### src/rtl/handshake_rr_arbiter.sv
// Round-robin merge of N valid/ready streams onto one registered channel,
// with an optional burst lock that keeps a grant for up to MAX_BURST beats.
module handshake_rr_arbiter #(
  parameter int N         = 4,
  parameter int DATA_W    = 8,
  parameter int ID_W      = $clog2(N),
  parameter int MAX_BURST = 2
) (
  input  logic                clk,
  input  logic                rst,
  input  logic [N-1:0]        valid_pre_i,
  input  logic [N*DATA_W-1:0] data_pre_i,
  output logic [N-1:0]        ready_pre_o,
  output logic                valid_post_o,
  output logic [DATA_W-1:0]   data_post_o,
  output logic [ID_W-1:0]     id_post_o,
  input  logic                ready_post_i
);

  localparam int CNT_W = $clog2(MAX_BURST + 1);
  localparam logic [CNT_W-1:0] BURST_MAX = CNT_W'(MAX_BURST);
  localparam logic [ID_W:0]    N_EXT     = (ID_W+1)'(N);

  logic [ID_W-1:0]   holder;
  logic [ID_W-1:0]   rr_ptr;
  logic [CNT_W-1:0]  burst_cnt;

  logic              load_en;
  logic              any_valid;
  logic              lock;
  logic              xfer;
  logic [N-1:0]      rot;
  logic [ID_W-1:0]   off;
  logic [ID_W:0]     rr_sum;
  logic [ID_W-1:0]   rr_pick;
  logic [ID_W-1:0]   winner;
  logic [ID_W:0]     win_inc;
  logic [ID_W-1:0]   next_ptr;
  logic [DATA_W-1:0] win_data;

  assign load_en   = !valid_post_o || ready_post_i;
  assign any_valid = |valid_pre_i;
  assign xfer      = load_en && any_valid && !rst;

  assign lock = (burst_cnt != '0)
             && valid_pre_i[holder]
             && (burst_cnt < BURST_MAX);

  // rot[i] is the valid of requester (rr_ptr + i) mod N
  always_comb begin
    rot = '0;
    for (int i = 0; i < N; i++) begin
      for (int j = 0; j < N; j++) begin
        if (ID_W'(j) == rr_ptr) begin
          rot[i] = valid_pre_i[(i + j) % N];
        end
      end
    end
  end

  always_comb begin
    off = '0;
    for (int i = N - 1; i >= 0; i--) begin
      if (rot[i]) begin
        off = ID_W'(i);
      end
    end
  end

  assign rr_sum  = {1'b0, rr_ptr} + {1'b0, off};
  assign rr_pick = (rr_sum >= N_EXT) ? ID_W'(rr_sum - N_EXT)
                                     : ID_W'(rr_sum);

  assign winner  = lock ? holder : rr_pick;

  assign win_inc  = {1'b0, winner} + (ID_W+1)'(1);
  assign next_ptr = (win_inc == N_EXT) ? '0 : ID_W'(win_inc);

  always_comb begin
    win_data = '0;
    for (int i = 0; i < N; i++) begin
      if (ID_W'(i) == winner) begin
        win_data = data_pre_i[i*DATA_W +: DATA_W];
      end
    end
  end

  always_comb begin
    ready_pre_o = '0;
    if (xfer) begin
      ready_pre_o[winner] = 1'b1;
    end
  end

  always_ff @(posedge clk or posedge rst) begin
    if (rst) begin
      valid_post_o <= 1'b0;
      data_post_o  <= '0;
      id_post_o    <= '0;
      holder       <= '0;
      burst_cnt    <= '0;
      rr_ptr       <= '0;
    end else if (load_en) begin
      if (any_valid) begin
        valid_post_o <= 1'b1;
        data_post_o  <= win_data;
        id_post_o    <= winner;
        rr_ptr       <= next_ptr;
        if (lock) begin
          burst_cnt <= burst_cnt + CNT_W'(1);
        end else begin
          holder    <= winner;
          burst_cnt <= CNT_W'(1);
        end
      end else begin
        // an idle load slot also ends any burst in progress
        valid_post_o <= 1'b0;
        burst_cnt    <= '0;
      end
    end
  end

endmodule

### config.mk
export PLATFORM = ihp-sg13g2
export DESIGN_NAME = handshake_rr_arbiter
export DESIGN_NICKNAME = d
export VERILOG_FILES = /design/src/rtl/handshake_rr_arbiter.sv
export SDC_FILE = /design/constraint.sdc
export NUM_CORES = 1
export LEC_CHECK = 0
export BUFFER_PORTS_ARGS = -buffer_cell sg13g2_buf_4
export CAP_MARGIN = 40
export CORE_MARGIN = 20
export CORE_UTILIZATION = 43
export CTS_CLUSTER_DIAMETER = 80
export CTS_CLUSTER_SIZE = 8
export DETAILED_ROUTE_END_ITERATION = 16
export GPL_ROUTABILITY_DRIVEN = 0
export PLACE_DENSITY = 0.77
export SYNTH_ARGS = -nofsm -noshare
export SYNTH_HDL_FRONTEND = slang
export SYNTH_SLANG_ARGS = --single-unit
### constraint.sdc
create_clock -name clk -period 1.3 [get_ports clk]
set_input_delay 0.13 -clock clk [delete_from_list [all_inputs] [get_ports clk]]
set_output_delay 0.13 -clock clk [all_outputs]
set_load 0.05 [all_outputs]
; ---- Word level (Yosys, flattened, before mapping)
; Index checks and enable logic that the tools add are counted.
; Widths: inputs -> output; s select.
[op_classes]
magnitude_cmp = 5
n_eq_ne = 7
reduce_logical = 14
bitwise = 1
addsub = 4
muxes = 35
[op_table]
columns = operator, n
row1 = $mux 8, 4
row2 = $mux 1, 19
row3 = $mux 2, 9
row4 = $eq 2x2->1 const A, 4
row5 = $lt 2x3->1 const B, 2
row6 = $logic_and 1x1->1, 5
row7 = $eq 1x2->1 const A, 2
row8 = $logic_not 2->1, 2
row9 = $mux 4, 1
row10 = $reduce_or 4->1, 1
row11 = $add 2x1->3 const B, 1
row12 = $add 2x2->3, 1
row13 = $eq 3x3->1 const B, 1
row14 = $ge 3x3->1 const B, 1
row15 = $reduce_and 3->1, 1
row16 = $add 2x1->2 const B, 1
row17 = $bmux 1 s2, 1
row18 = $demux 1 s2, 1
row19 = $ge 2x1->1 const B, 1
row20 = $logic_not 1->1, 2
row21 = $lt 2x2->1 const B, 1
row22 = $reduce_and 2->1, 1
row23 = $reduce_bool 2->1, 1
row24 = $sub 2x1->2 const B, 1
row25 = other kinds (2), 2
[word_totals]
in_bits = 39
wordCells = 72
out_inout_bits = 15
reg_bits = 17

; ---- Depth between registers and ports, before layout
; Gate-level depths: netlist (run 1).
[logic_depth]
word_depth = 18
ltp_mapped = 8
ltp_nobuf = 6

; ---- Worst setup path before layout (run 1)
; OpenSTA, ideal clock, no wires.
[synth_timing]
kind = flip-flop to output port
startpoint = register holder[0]
endpoint = output port ready_pre_o[2]
slack_ns = -0.453
n_path_buf = 1
path_stages_with_launch = 8
t_arrival_ns = 1.623
required_time_ns = 1.170
path_cell_list = dfrbpq_1 mux2_1 nand3b_1 o21ai_1 o21ai_1 buf_8 inv_1 nor4_1
[synth_between]
elab_chain_len = 10
elab_cells_between_ends = 11
cone_classes = order compare (2) / mux (6) / reduce/logical (3)
[synth_rtl]
columns = element, line
row1 = start: declaration, 24  ; logic [ID_W-1:0] holder;
row2 = start signal: assignment, 112  ; holder <= winner;
row3 = $bmux 1 s2, 46  ; && valid_pre_i[holder]
row4 = $mux 1 (not written as such), 46
row5 = $logic_and 1x1->1, 46
row6 = $logic_and 1x1->1, 47  ; && (burst_cnt < BURST_MAX);
row7 = $mux 2 *, 74  ; assign winner = lock ? holder : rr_pick;
row8 = $lt 2x3->1 (not written as such) or $ge 2x1->1 (tied branches), 91  ; ready_pre_o[winner] = 1'b1;
row9 = $logic_and 1x1->1 (not written as such), 91
row10 = $mux 1 (not written as such), 91
row11 = $demux 1 s2 *, 91
row12 = $mux 4 *, 90  ; if (xfer) begin
row13 = end: declaration, 13  ; output logic [N-1:0] ready_pre_o,
; Every way passes the cells marked *; elsewhere a longest branch is shown, timed or not. The select of a mux whose other input is x is not followed.

; ---- Final worst setup path (run 1)
; Ends and elaborated chain as after synthesis.

==> flow_metrics.tcl, run 1 <==
set metrics [dict create \
    powerDensity_mw_per_mm2 1057 \
    drt-initial-drc-count 18 \
    rows 16 \
    pre_cts_ws_ns 0.03877 \
    die_area_mm2 0.01119 \
    post-synth-top-area-fraction_pct 44.74 \
    numCtsBuffers 5 \
    finClkSkew_ns 0.006241 \
    yosys.cell_count.top_type "sg13g2_dfrbpq_1" \
    synthesis.nets 127 \
    power_uw 3236 \
    synth_warn 1 \
    worstMarginPinSlew_ns 0.2250 \
    finish.utilization_pct 77.53 \
    timing.final.crit_share_pct 112.1 \
    crit_path_top_delay_cell "sg13g2_dfrbpq_2" \
    synthDistinctLibCells 25 \
    worstPathArrival_ns 1.33 \
    fill_cells 158 \
    pin_count_of_the_biggest_net_entering_global_routing 9 \
    critPathBufInv 2 \
    final.min_clock_period_ns 1.457 \
    drt-pass1-iter-count 4 \
    critical_path_required_time_ns 1.17 \
    metal4_length_um 5 \
    grt_overflow_total 0 \
    clkLatencyLatePin_ns 0.19 \
    synth_area_per_cell_um2 21.15 \
    final_critical_path_setup_slack_ns -0.1567 \
    initial_utilization_pct 47.15 \
    antenna_violations_before_repair 0 \
    detail_route.wirelength.metal2_um 2606 \
    hold_viol 0 \
    slew_headroom_pct 91.03 \
    die-height_um 105.8 \
    crit_path_cell_trace "mux2_1 -> nand3b_1 -> nand2_2 -> mux2_2 -> buf_8 -> nor4_2 -> buf_8" \
    post-place-cells 145 \
    cts.htree.levels 2 \
    critPathMaxStageDelay_ns 0.21 \
    leakage_uw 0.08849 \
    synth_cells 88 \
    crit_fanout 4 \
    floorplan.core_area_mm2 0.003948 \
    syn2layout_area_growth_pct 64.42 \
    post_synth_most_frequent_cells "17 x sg13g2_dfrbpq_1, 10 x sg13g2_mux2_1, 8 x sg13g2_mux4_1" \
    num_antenna_cells 0 \
    seq_area_frac_synth_pct 44.74 \
    cts_sinks 17 \
    cts_root_buf "sg13g2_buf_2" \
    worst_path_dominant_cell_family "simple AND/OR/NAND/NOR gates" \
    postSynth.topFlopCell "sg13g2_dfrbpq_1" \
    grt_usage_pct 5.925 \
    start_kind "register" \
    synthDominantAreaCellType "sg13g2_dfrbpq_1" \
    drv_fanout 0 \
    cts-root-to-sink-buffers 2 \
    final_cells 176 \
    cpMostUsedCell "sg13g2_buf_8" \
    rsz0062_at_grt "true" \
    synth.ff_latch_count 17 \
    ant_nets 0 \
    worstSetupPathType "reg2out" \
    cell_types_with_the_largest_area_share_after_synthesis "sg13g2_dfrbpq_1 45%, sg13g2_mux4_1 16%, sg13g2_mux2_1 9.7%" \
    worstSetupEndpointType "output port" \
    route.detailed.wl_per_inst_um 26.13 \
    hp-class "in2reg" \
    detail_route.vias_per_cell 5.210 \
    drive_above_1_share_pct 46.02 \
    failing_checks "setup timing" \
    ioPinCount 54 \
    nNetsFinal 214 \
    status "finished, violations left" \
    grt_first_pass_wirelength_um 6840 \
    first_global_vias 985 \
    hold_buffers 0 \
    via_count 917 \
    timing.final.max_slew_violations 0 \
    n_tap_cell 0 \
    die_width_um 105.8 \
    totalWireLength_um 4599 \
    max-vdd-ir-drop_mv 16.60 \
    route.detailed.drc 0 \
    setup_viol_count_final 11 \
    place.detailed.hpwl_um 3774 \
    tritoncts "done" \
    cts.reportedPaths.clkPinSlew_ns 0.06 \
    count_of_buffers_inserted_at_the_top_level_ports 53 \
    fmaxAchievable_ghz 0.6865 \
    maximum_capacitance_violations 0 \
    metal3RoutedLength_um 1988 \
    worst_hold_slack_ns 0.1859 \
    synth.cell_area_mm2 0.001862 \
]
worst paths after layout:
path	from	slack [ns]	endpoint	depth (start not counted)
worst max-delay path	holder[0]	-0.16	ready_pre_o[2]	7
min in group asynchronous	rst	0.25	rr_ptr[0]	2
worst min-delay path	ready_post_i	0.19	valid_post_o	3
max in group asynchronous	rst	0.76	data_post_o[5]	3
worst max register to register	holder[0]	-0.06	data_post_o[0]	8
worst min register to register	id_post_o[1]	0.29	id_post_o[1]	2
registers in the layout, summed over array words and instances, names as in the netlist:
signal        flops
burst_cnt         2
valid_post_o      1
data_post_o       8
rr_ptr            2
id_post_o         2
holder            2
power breakdown:
part	total [uW]	switching [uW]	internal, uW
clock network	205	121	83.2
logic	1890	795	1100
registers	1140	103	1040
total	3240	1020	2220
final cells by class:
cell class	count	area (um^2)	area share [%]
timing repair buffer	84	1138	37.17
multi-input combinational	63	987.0	32.25
sequential	17	838.3	27.39
clock buffer	5	45.36	1.482
inverter	4	36.29	1.186
clock inverter	3	16.33	0.5335
per-layer routing:
layer | track usage [%] | share of wire [%] | vias to the layer above
Metal1 | - | - | 521
Metal2 | 15.52 | 57 | 394
Metal3 | 9.025 | 43 | 2
Metal4 | 0 | 0.11 | 0
Metal5 | 0 | 0 | -
logic make-up after synthesis:
family	count (synthesis)	synth area share, %
muxes	21	29.34
buffers and inverters	8	4.873
DFF	17	44.74
and+or+nand+nor	31	14.82
xor gates and xnor gates	1	0.7797
AOI/OAI and AO/OA	10	5.456
cells in the final DEF (no fill, tap or decap), drive strengths merged:
| master | count |
|---|---|
| nor2 | 6 |
| inv | 7 |
| o21ai | 6 |
| mux2 | 13 |
| and2 | 1 |
| nand3 | 2 |
| nor4 | 4 |
| or3 | 1 |
| buf | 89 |
| nand3b | 1 |
| nand2b | 3 |
| mux4 | 8 |
| a22oi | 1 |
| a21oi | 1 |
| dfrbpq | 17 |
| or2 | 2 |
| xnor2 | 1 |
| a221oi | 1 |
| nor2b | 4 |
| nand2 | 7 |
| a21o | 1 |
worst reg2reg max path: stages, from the launching register on:
cell             delay (ns)
sg13g2_dfrbpq_2        0.22
sg13g2_mux2_2          0.18
sg13g2_nand3_1         0.07
sg13g2_nand2_2         0.07
sg13g2_mux2_2          0.17
sg13g2_buf_8           0.08
sg13g2_buf_1           0.12
sg13g2_mux4_1          0.25
sg13g2_mux2_1          0.11
timing repair:
action | 4_1_cts | 5_1_grt
endpoints found under the hold margin | 0 | 0
setup buffers | 17 | 14
endpoints found under the setup margin | 4 | 16
gates resized for setup | 10 | 8
pin swaps | 3 | 7
stage by stage:
stage / setup TNS [ns] / cell area, um^2
floorplan: -0.4687 / 1950
global placement: 0 / 2720
detailed placement: 0 / 2720
CTS: -0.6338 / 2970
global route: -1.600 / 3061
finish: -0.7741 / 3061
Power figures use the tool's default switching activity.
==> run 2: changes to the inputs <==
--- a/config.mk
+++ b/config.mk
@@ -14,6 +14,7 @@
 export DETAILED_ROUTE_END_ITERATION = 16
 export GPL_ROUTABILITY_DRIVEN = 0
 export PLACE_DENSITY = 0.77
+export REMOVE_ABC_BUFFERS = 1
 export SYNTH_ARGS = -nofsm -noshare
 export SYNTH_HDL_FRONTEND = slang
 export SYNTH_SLANG_ARGS = --single-unit
==> flow_metrics.tcl, run 2 (synthesis results as in run 1) <==
set metrics [dict create \
    setup.reg_to_reg.worst_slack_ns -0.15 \
    cts_root_buf "sg13g2_buf_2" \
    n_tap_cell 0 \
    place.detailed.hpwl_um 4040 \
    critical_path_required_time_ns 1.17 \
    crit_path_top_delay_cell "sg13g2_mux2_2" \
    drive_above_1_share_pct 48.54 \
    setup_viol_count_final 12 \
    critPathMaxStageDelay_ns 0.24 \
    grt_first_pass_wirelength_um 7444 \
    fmaxAchievable_ghz 0.6805 \
    worst_path_dominant_cell_family "multiplexers" \
    finish.utilization_pct 75.46 \
    final_critical_path_setup_slack_ns -0.1695 \
    rsz0062_at_grt "true" \
    setup_tns_ns -1.486 \
    totalWireLength_um 5071 \
    cts.reportedPaths.clkPinSlew_ns 0.06 \
    final.min_clock_period_ns 1.469 \
    clkLatencyLatePin_ns 0.18 \
    hold_path_depth 4 \
    via_count 956 \
    min-delay-start "ready_post_i" \
    mostFrequentLayoutCells "50 x sg13g2_buf_4, 15 x sg13g2_buf_1, 14 x sg13g2_dfrbpq_1" \
    worstSetupPathType "reg2out" \
    cts-root-to-sink-buffers 2 \
    maximum_capacitance_violations 0 \
    pre_cts_ws_ns -0.02711 \
    number_of_flip_flops_in_the_largest_register 8 \
    timing.final.crit_share_pct 113.0 \
    regToRegEndpoint "data_post_o[0]" \
    worstSetupEndpointType "output port" \
    hp-class "in2reg" \
    floorplan.core_area_mm2 0.003948 \
    drv_fanout 0 \
    cts.htree.levels 2 \
    power_uw 3143 \
    rows 16 \
    holdPathEnd "burst_cnt[0]" \
    hold_viol 0 \
    r2r_path_start "holder[0]" \
    highest-signal-layer "Metal4" \
    first_global_vias 1029 \
    timing.final.max_slew_violations 0 \
    grt_usage_pct 6.410 \
    antenna_violations_before_repair 0 \
    count_of_buffers_inserted_at_the_top_level_ports 53 \
    crit_fanout 5 \
    syn2layout_area_growth_pct 60.04 \
    tritoncts "done" \
    slew_headroom_pct 91.03 \
    metal3RoutedLength_um 1549 \
    fill_cells 170 \
    critPathBufInv 2 \
    metal4_length_um 79 \
    largest_reg_by_ff_count "data_post_o" \
    drt-initial-drc-count 42 \
    route.detailed.drc 0 \
    route.detailed.wl_per_inst_um 29.65 \
    finClkSkew_ns 0.005921 \
    layout.cells.most_common "sg13g2_buf_4" \
    ioPinCount 54 \
    failing_checks "setup timing" \
    detail_route.vias_per_cell 5.591 \
    grt_overflow_total 0 \
    worstMarginPinSlew_ns 0.2248 \
    worstRegToRegCells 9 \
    die_area_mm2 0.01119 \
    crit_path_cell_trace "mux2_1 -> nand3b_1 -> buf_2 -> nand2_2 -> mux2_2 -> nor4_2 -> buf_8" \
    worstPathArrival_ns 1.34 \
    leakage_uw 0.08943 \
    cts_sinks 17 \
    die_width_um 105.8 \
    initial_utilization_pct 47.15 \
    status "finished, violations left" \
    num_antenna_cells 0 \
    pin_count_of_the_biggest_net_entering_global_routing 9 \
    die-height_um 105.8 \
    drt-pass1-iter-count 4 \
    max-vdd-ir-drop_mv 10.60 \
    powerDensity_mw_per_mm2 1055 \
    nNetsFinal 209 \
    ant_nets 0 \
    hold_buffers 0 \
    detail_route.wirelength.metal2_um 3442 \
    numCtsBuffers 5 \
    start_kind "register" \
]
## run 2: layer usage
metal   track usage (%)  vias up
Metal2            20.27      428
Metal5                0        -
Metal4                0        0
Metal3            7.174       19
Metal1                -      509
## run 2: worst register-to-register path: stages (launching register included)
cell	delay, ns
sg13g2_dfrbpq_2	0.21
sg13g2_mux2_1	0.16
sg13g2_nand3b_1	0.06
sg13g2_buf_2	0.08
sg13g2_nand2_2	0.06
sg13g2_mux2_2	0.21
sg13g2_buf_2	0.11
sg13g2_buf_8	0.09
sg13g2_mux4_1	0.23
sg13g2_mux2_1	0.12
## run 2: worst max path at each step
stage / depth (start not counted) / end / slack [ns] / start
2_1_floorplan: 6 / ready_pre_o[2] / -0.72 / holder[0]
3_3_place_gp: 8 / ready_pre_o[2] / 0.005 / holder[0]
3_5_place_dp: 8 / ready_pre_o[3] / -0.03 / holder[0]
4_1_cts: 8 / ready_pre_o[1] / -0.13 / holder[0]
5_1_grt: 7 / ready_pre_o[2] / -0.27 / holder[0]
6_report: 7 / ready_pre_o[2] / -0.17 / holder[0]
## run 2: power breakdown
group	switching, uW	total [uW]	internal, uW
clock	114	198	83.2
combinational	793	1800	1010
sequential	105	1140	1040
## run 2: cell type report
type	count	area, um^2	share of cell area, %
Timing Repair Buffer	79	1063	35.69
Multi-Input combinational cell	63	988.8	33.19
Sequential cell	17	838.3	28.14
Clock buffer	5	45.36	1.523
Inverter	4	27.22	0.9135
Clock inverter	3	16.33	0.5481
## run 2: stage by stage
step           instances  area, um^2  hold WS [ns]
6_report             171        2979        0.2119
3_3_place_gp         149        2684        0.2746
5_1_grt              171        2979        0.2037
2_1_floorplan         84        1793        0.2639
3_5_place_dp         149        2684        0.2811
4_1_cts              170        2930        0.2010
## run 2: repair_timing
item                                    CTS  global route
gates cloned                              0             0
resized for setup                        14             9
setup buffers                            14             1
pin swaps                                 5             5
endpoints found under the hold margin     0             0
endpoints found under the setup margin   12            13
==> run 3: changes to the inputs <==
--- a/config.mk
+++ b/config.mk
@@ -7,13 +7,13 @@
 export LEC_CHECK = 0
 export BUFFER_PORTS_ARGS = -buffer_cell sg13g2_buf_4
 export CAP_MARGIN = 40
-export CORE_MARGIN = 20
+export CORE_MARGIN = 17
 export CORE_UTILIZATION = 43
 export CTS_CLUSTER_DIAMETER = 80
 export CTS_CLUSTER_SIZE = 8
 export DETAILED_ROUTE_END_ITERATION = 16
 export GPL_ROUTABILITY_DRIVEN = 0
-export PLACE_DENSITY = 0.77
+export PLACE_DENSITY = 0.87
 export REMOVE_ABC_BUFFERS = 1
 export SYNTH_ARGS = -nofsm -noshare
 export SYNTH_HDL_FRONTEND = slang
==> flow_metrics.tcl, run 3 (synthesis results as in run 1) <==
set metrics [dict create \
    ant_nets 0 \
    count_of_buffers_inserted_at_the_top_level_ports 53 \
    crit_path_cell_trace "buf_1 -> mux2_2 -> nand3_1 -> nand2_2 -> mux2_2 -> buf_8 -> nor4_2 -> buf_8" \
    n_tap_cell 0 \
    tritoncts "done" \
    grt_overflow_total 0 \
    final_critical_path_setup_slack_ns -0.1712 \
    drive_above_1_share_pct 46.78 \
    final.min_clock_period_ns 1.471 \
    powerDensity_mw_per_mm2 1057 \
    max-vdd-ir-drop_mv 11.02 \
    grt_usage_pct 7.011 \
    finish.instance_area_mm2 0.002981 \
    status "finished, violations left" \
    mostFrequentLayoutCells "49 x sg13g2_buf_4, 17 x sg13g2_buf_1, 14 x sg13g2_dfrbpq_1" \
    antenna_violations_before_repair 0 \
    critical_path_required_time_ns 1.17 \
    setup_tns_ns -1.257 \
    hold_viol 0 \
    drt-pass1-iter-count 4 \
    largest_reg_by_ff_count "data_post_o" \
    setup_viol_count_final 12 \
    route.detailed.wl_per_inst_um 28.84 \
    cts.htree.levels 2 \
    cts-root-to-sink-buffers 2 \
    number_of_flip_flops_in_the_largest_register 8 \
    final_cells 171 \
    drv_fanout 0 \
    timing.final.max_slew_violations 0 \
    pin_count_of_the_biggest_net_entering_global_routing 9 \
    fmaxAchievable_ghz 0.6797 \
    drt-initial-drc-count 54 \
    crit_fanout 4 \
    first_global_vias 1015 \
    cts.reportedPaths.clkPinSlew_ns 0.06 \
    leakage_uw 0.09157 \
    slew_headroom_pct 91.00 \
    post-place-cells 149 \
    maximum_capacitance_violations 0 \
    place.detailed.hpwl_um 3967 \
    metal3RoutedLength_um 1656 \
    highest-signal-layer "Metal4" \
    die-height_um 99.80 \
    nNetsFinal 209 \
    route.detailed.drc 0 \
    detail_route.vias_per_cell 5.825 \
    grt_first_pass_wirelength_um 7171 \
    worstSetupPathType "reg2out" \
    critPathMaxStageDelay_ns 0.20 \
    worstMarginPinSlew_ns 0.2257 \
    totalWireLength_um 4931 \
    crit_path_top_delay_cell "sg13g2_dfrbpq_2" \
    power_uw 3150 \
    via_count 996 \
    rsz0062_at_grt "true" \
    detailed_place.area_mm2 0.002698 \
    setup.reg_to_reg.worst_slack_ns -0.10 \
    worstSetupEndpointType "output port" \
    metal4_length_um 182 \
    finClkSkew_ns 0.01176 \
    rows 16 \
    floorplan.core_area_mm2 0.003948 \
    die_area_mm2 0.009959 \
    ioPinCount 54 \
    numCtsBuffers 5 \
    start_kind "register" \
    num_antenna_cells 0 \
    timing.final.crit_share_pct 113.2 \
    finish.utilization_pct 75.51 \
    detail_route.wirelength.metal2_um 3092 \
    worst_path_dominant_cell_family "multiplexers" \
    critPathBufInv 3 \
    initial_utilization_pct 47.15 \
    failing_checks "setup timing" \
    layout.cells.most_common "sg13g2_buf_4" \
    hp-class "in2reg" \
    cts_sinks 17 \
    syn2layout_area_growth_pct 60.14 \
    worstPathArrival_ns 1.34 \
    clkLatencyLatePin_ns 0.20 \
    die_width_um 99.80 \
    cts_root_buf "sg13g2_buf_2" \
]
[run 3: cell types whose count changed in the layout (fill, tap and decap cells not counted)]
cell,before,now
sg13g2_buf_8,7,8
sg13g2_buf_4,50,49
sg13g2_buf_1,15,17
sg13g2_buf_2,12,10
sg13g2_nor2b_1,2,3
sg13g2_nor2b_2,2,1
[run 3: layout make-up]
class	instances	area, um^2
Multi-Input combinational cell	63	985.2
Inverter	4	27.22
Fill cell	153	967.1
Clock inverter	3	16.33
Clock buffer	5	45.36
Timing Repair Buffer	79	1069
Sequential cell	17	838.3
[run 3: where the power goes]
| part | internal (uW) | switching [uW] |
|---|---|---|
| combinational | 1010 | 783 |
| clock | 83.5 | 127 |
| sequential | 1040 | 108 |
[run 3: metrics by stage]
stage / worst slack [ns] / hold slack (ns)
floorplan: -0.7198 / 0.2639
global placement: 0.03698 / 0.2723
detailed placement: -0.05149 / 0.2835
CTS: -0.1720 / 0.1880
global route: -0.2567 / 0.1900
finish: -0.1712 / 0.2043
[run 3: path summary, 6_finish.rpt]
kind                                   to         start  cells after the start
hold / removal               valid_post_o  ready_post_i                      3
max in group asynchronous  data_post_o[3]           rst                      3
setup reg to reg           data_post_o[7]     holder[0]                      9
setup / recovery           ready_pre_o[2]     holder[0]                      8
hold reg to reg              burst_cnt[0]  burst_cnt[0]                      2
min in group asynchronous  data_post_o[4]           rst                      2
[run 3: worst register-to-register path, stage delays in order (launching register included)]
cell and delay (ns):
sg13g2_dfrbpq_2 0.20, sg13g2_buf_1 0.07, sg13g2_mux2_2 0.17, sg13g2_nand3_1 0.08
sg13g2_nand2_2 0.06, sg13g2_mux2_2 0.17, sg13g2_buf_1 0.09, sg13g2_buf_8 0.10
sg13g2_mux4_1 0.23, sg13g2_mux2_1 0.11
[run 3: what timing repair did]
action / 4_1_cts / 5_1_grt
hold buffers: 0 / 0
setup buffers: 11 / 5
pin swaps: 4 / 7
endpoints found under the setup margin: 7 / 13
resized for setup: 12 / 10
[run 3: metal layers]
layer	vias to the layer above	GRT usage [%]
Metal1	508	-
Metal2	461	20.88
Metal3	27	8.743
Metal4	0	0
Metal5	-	0
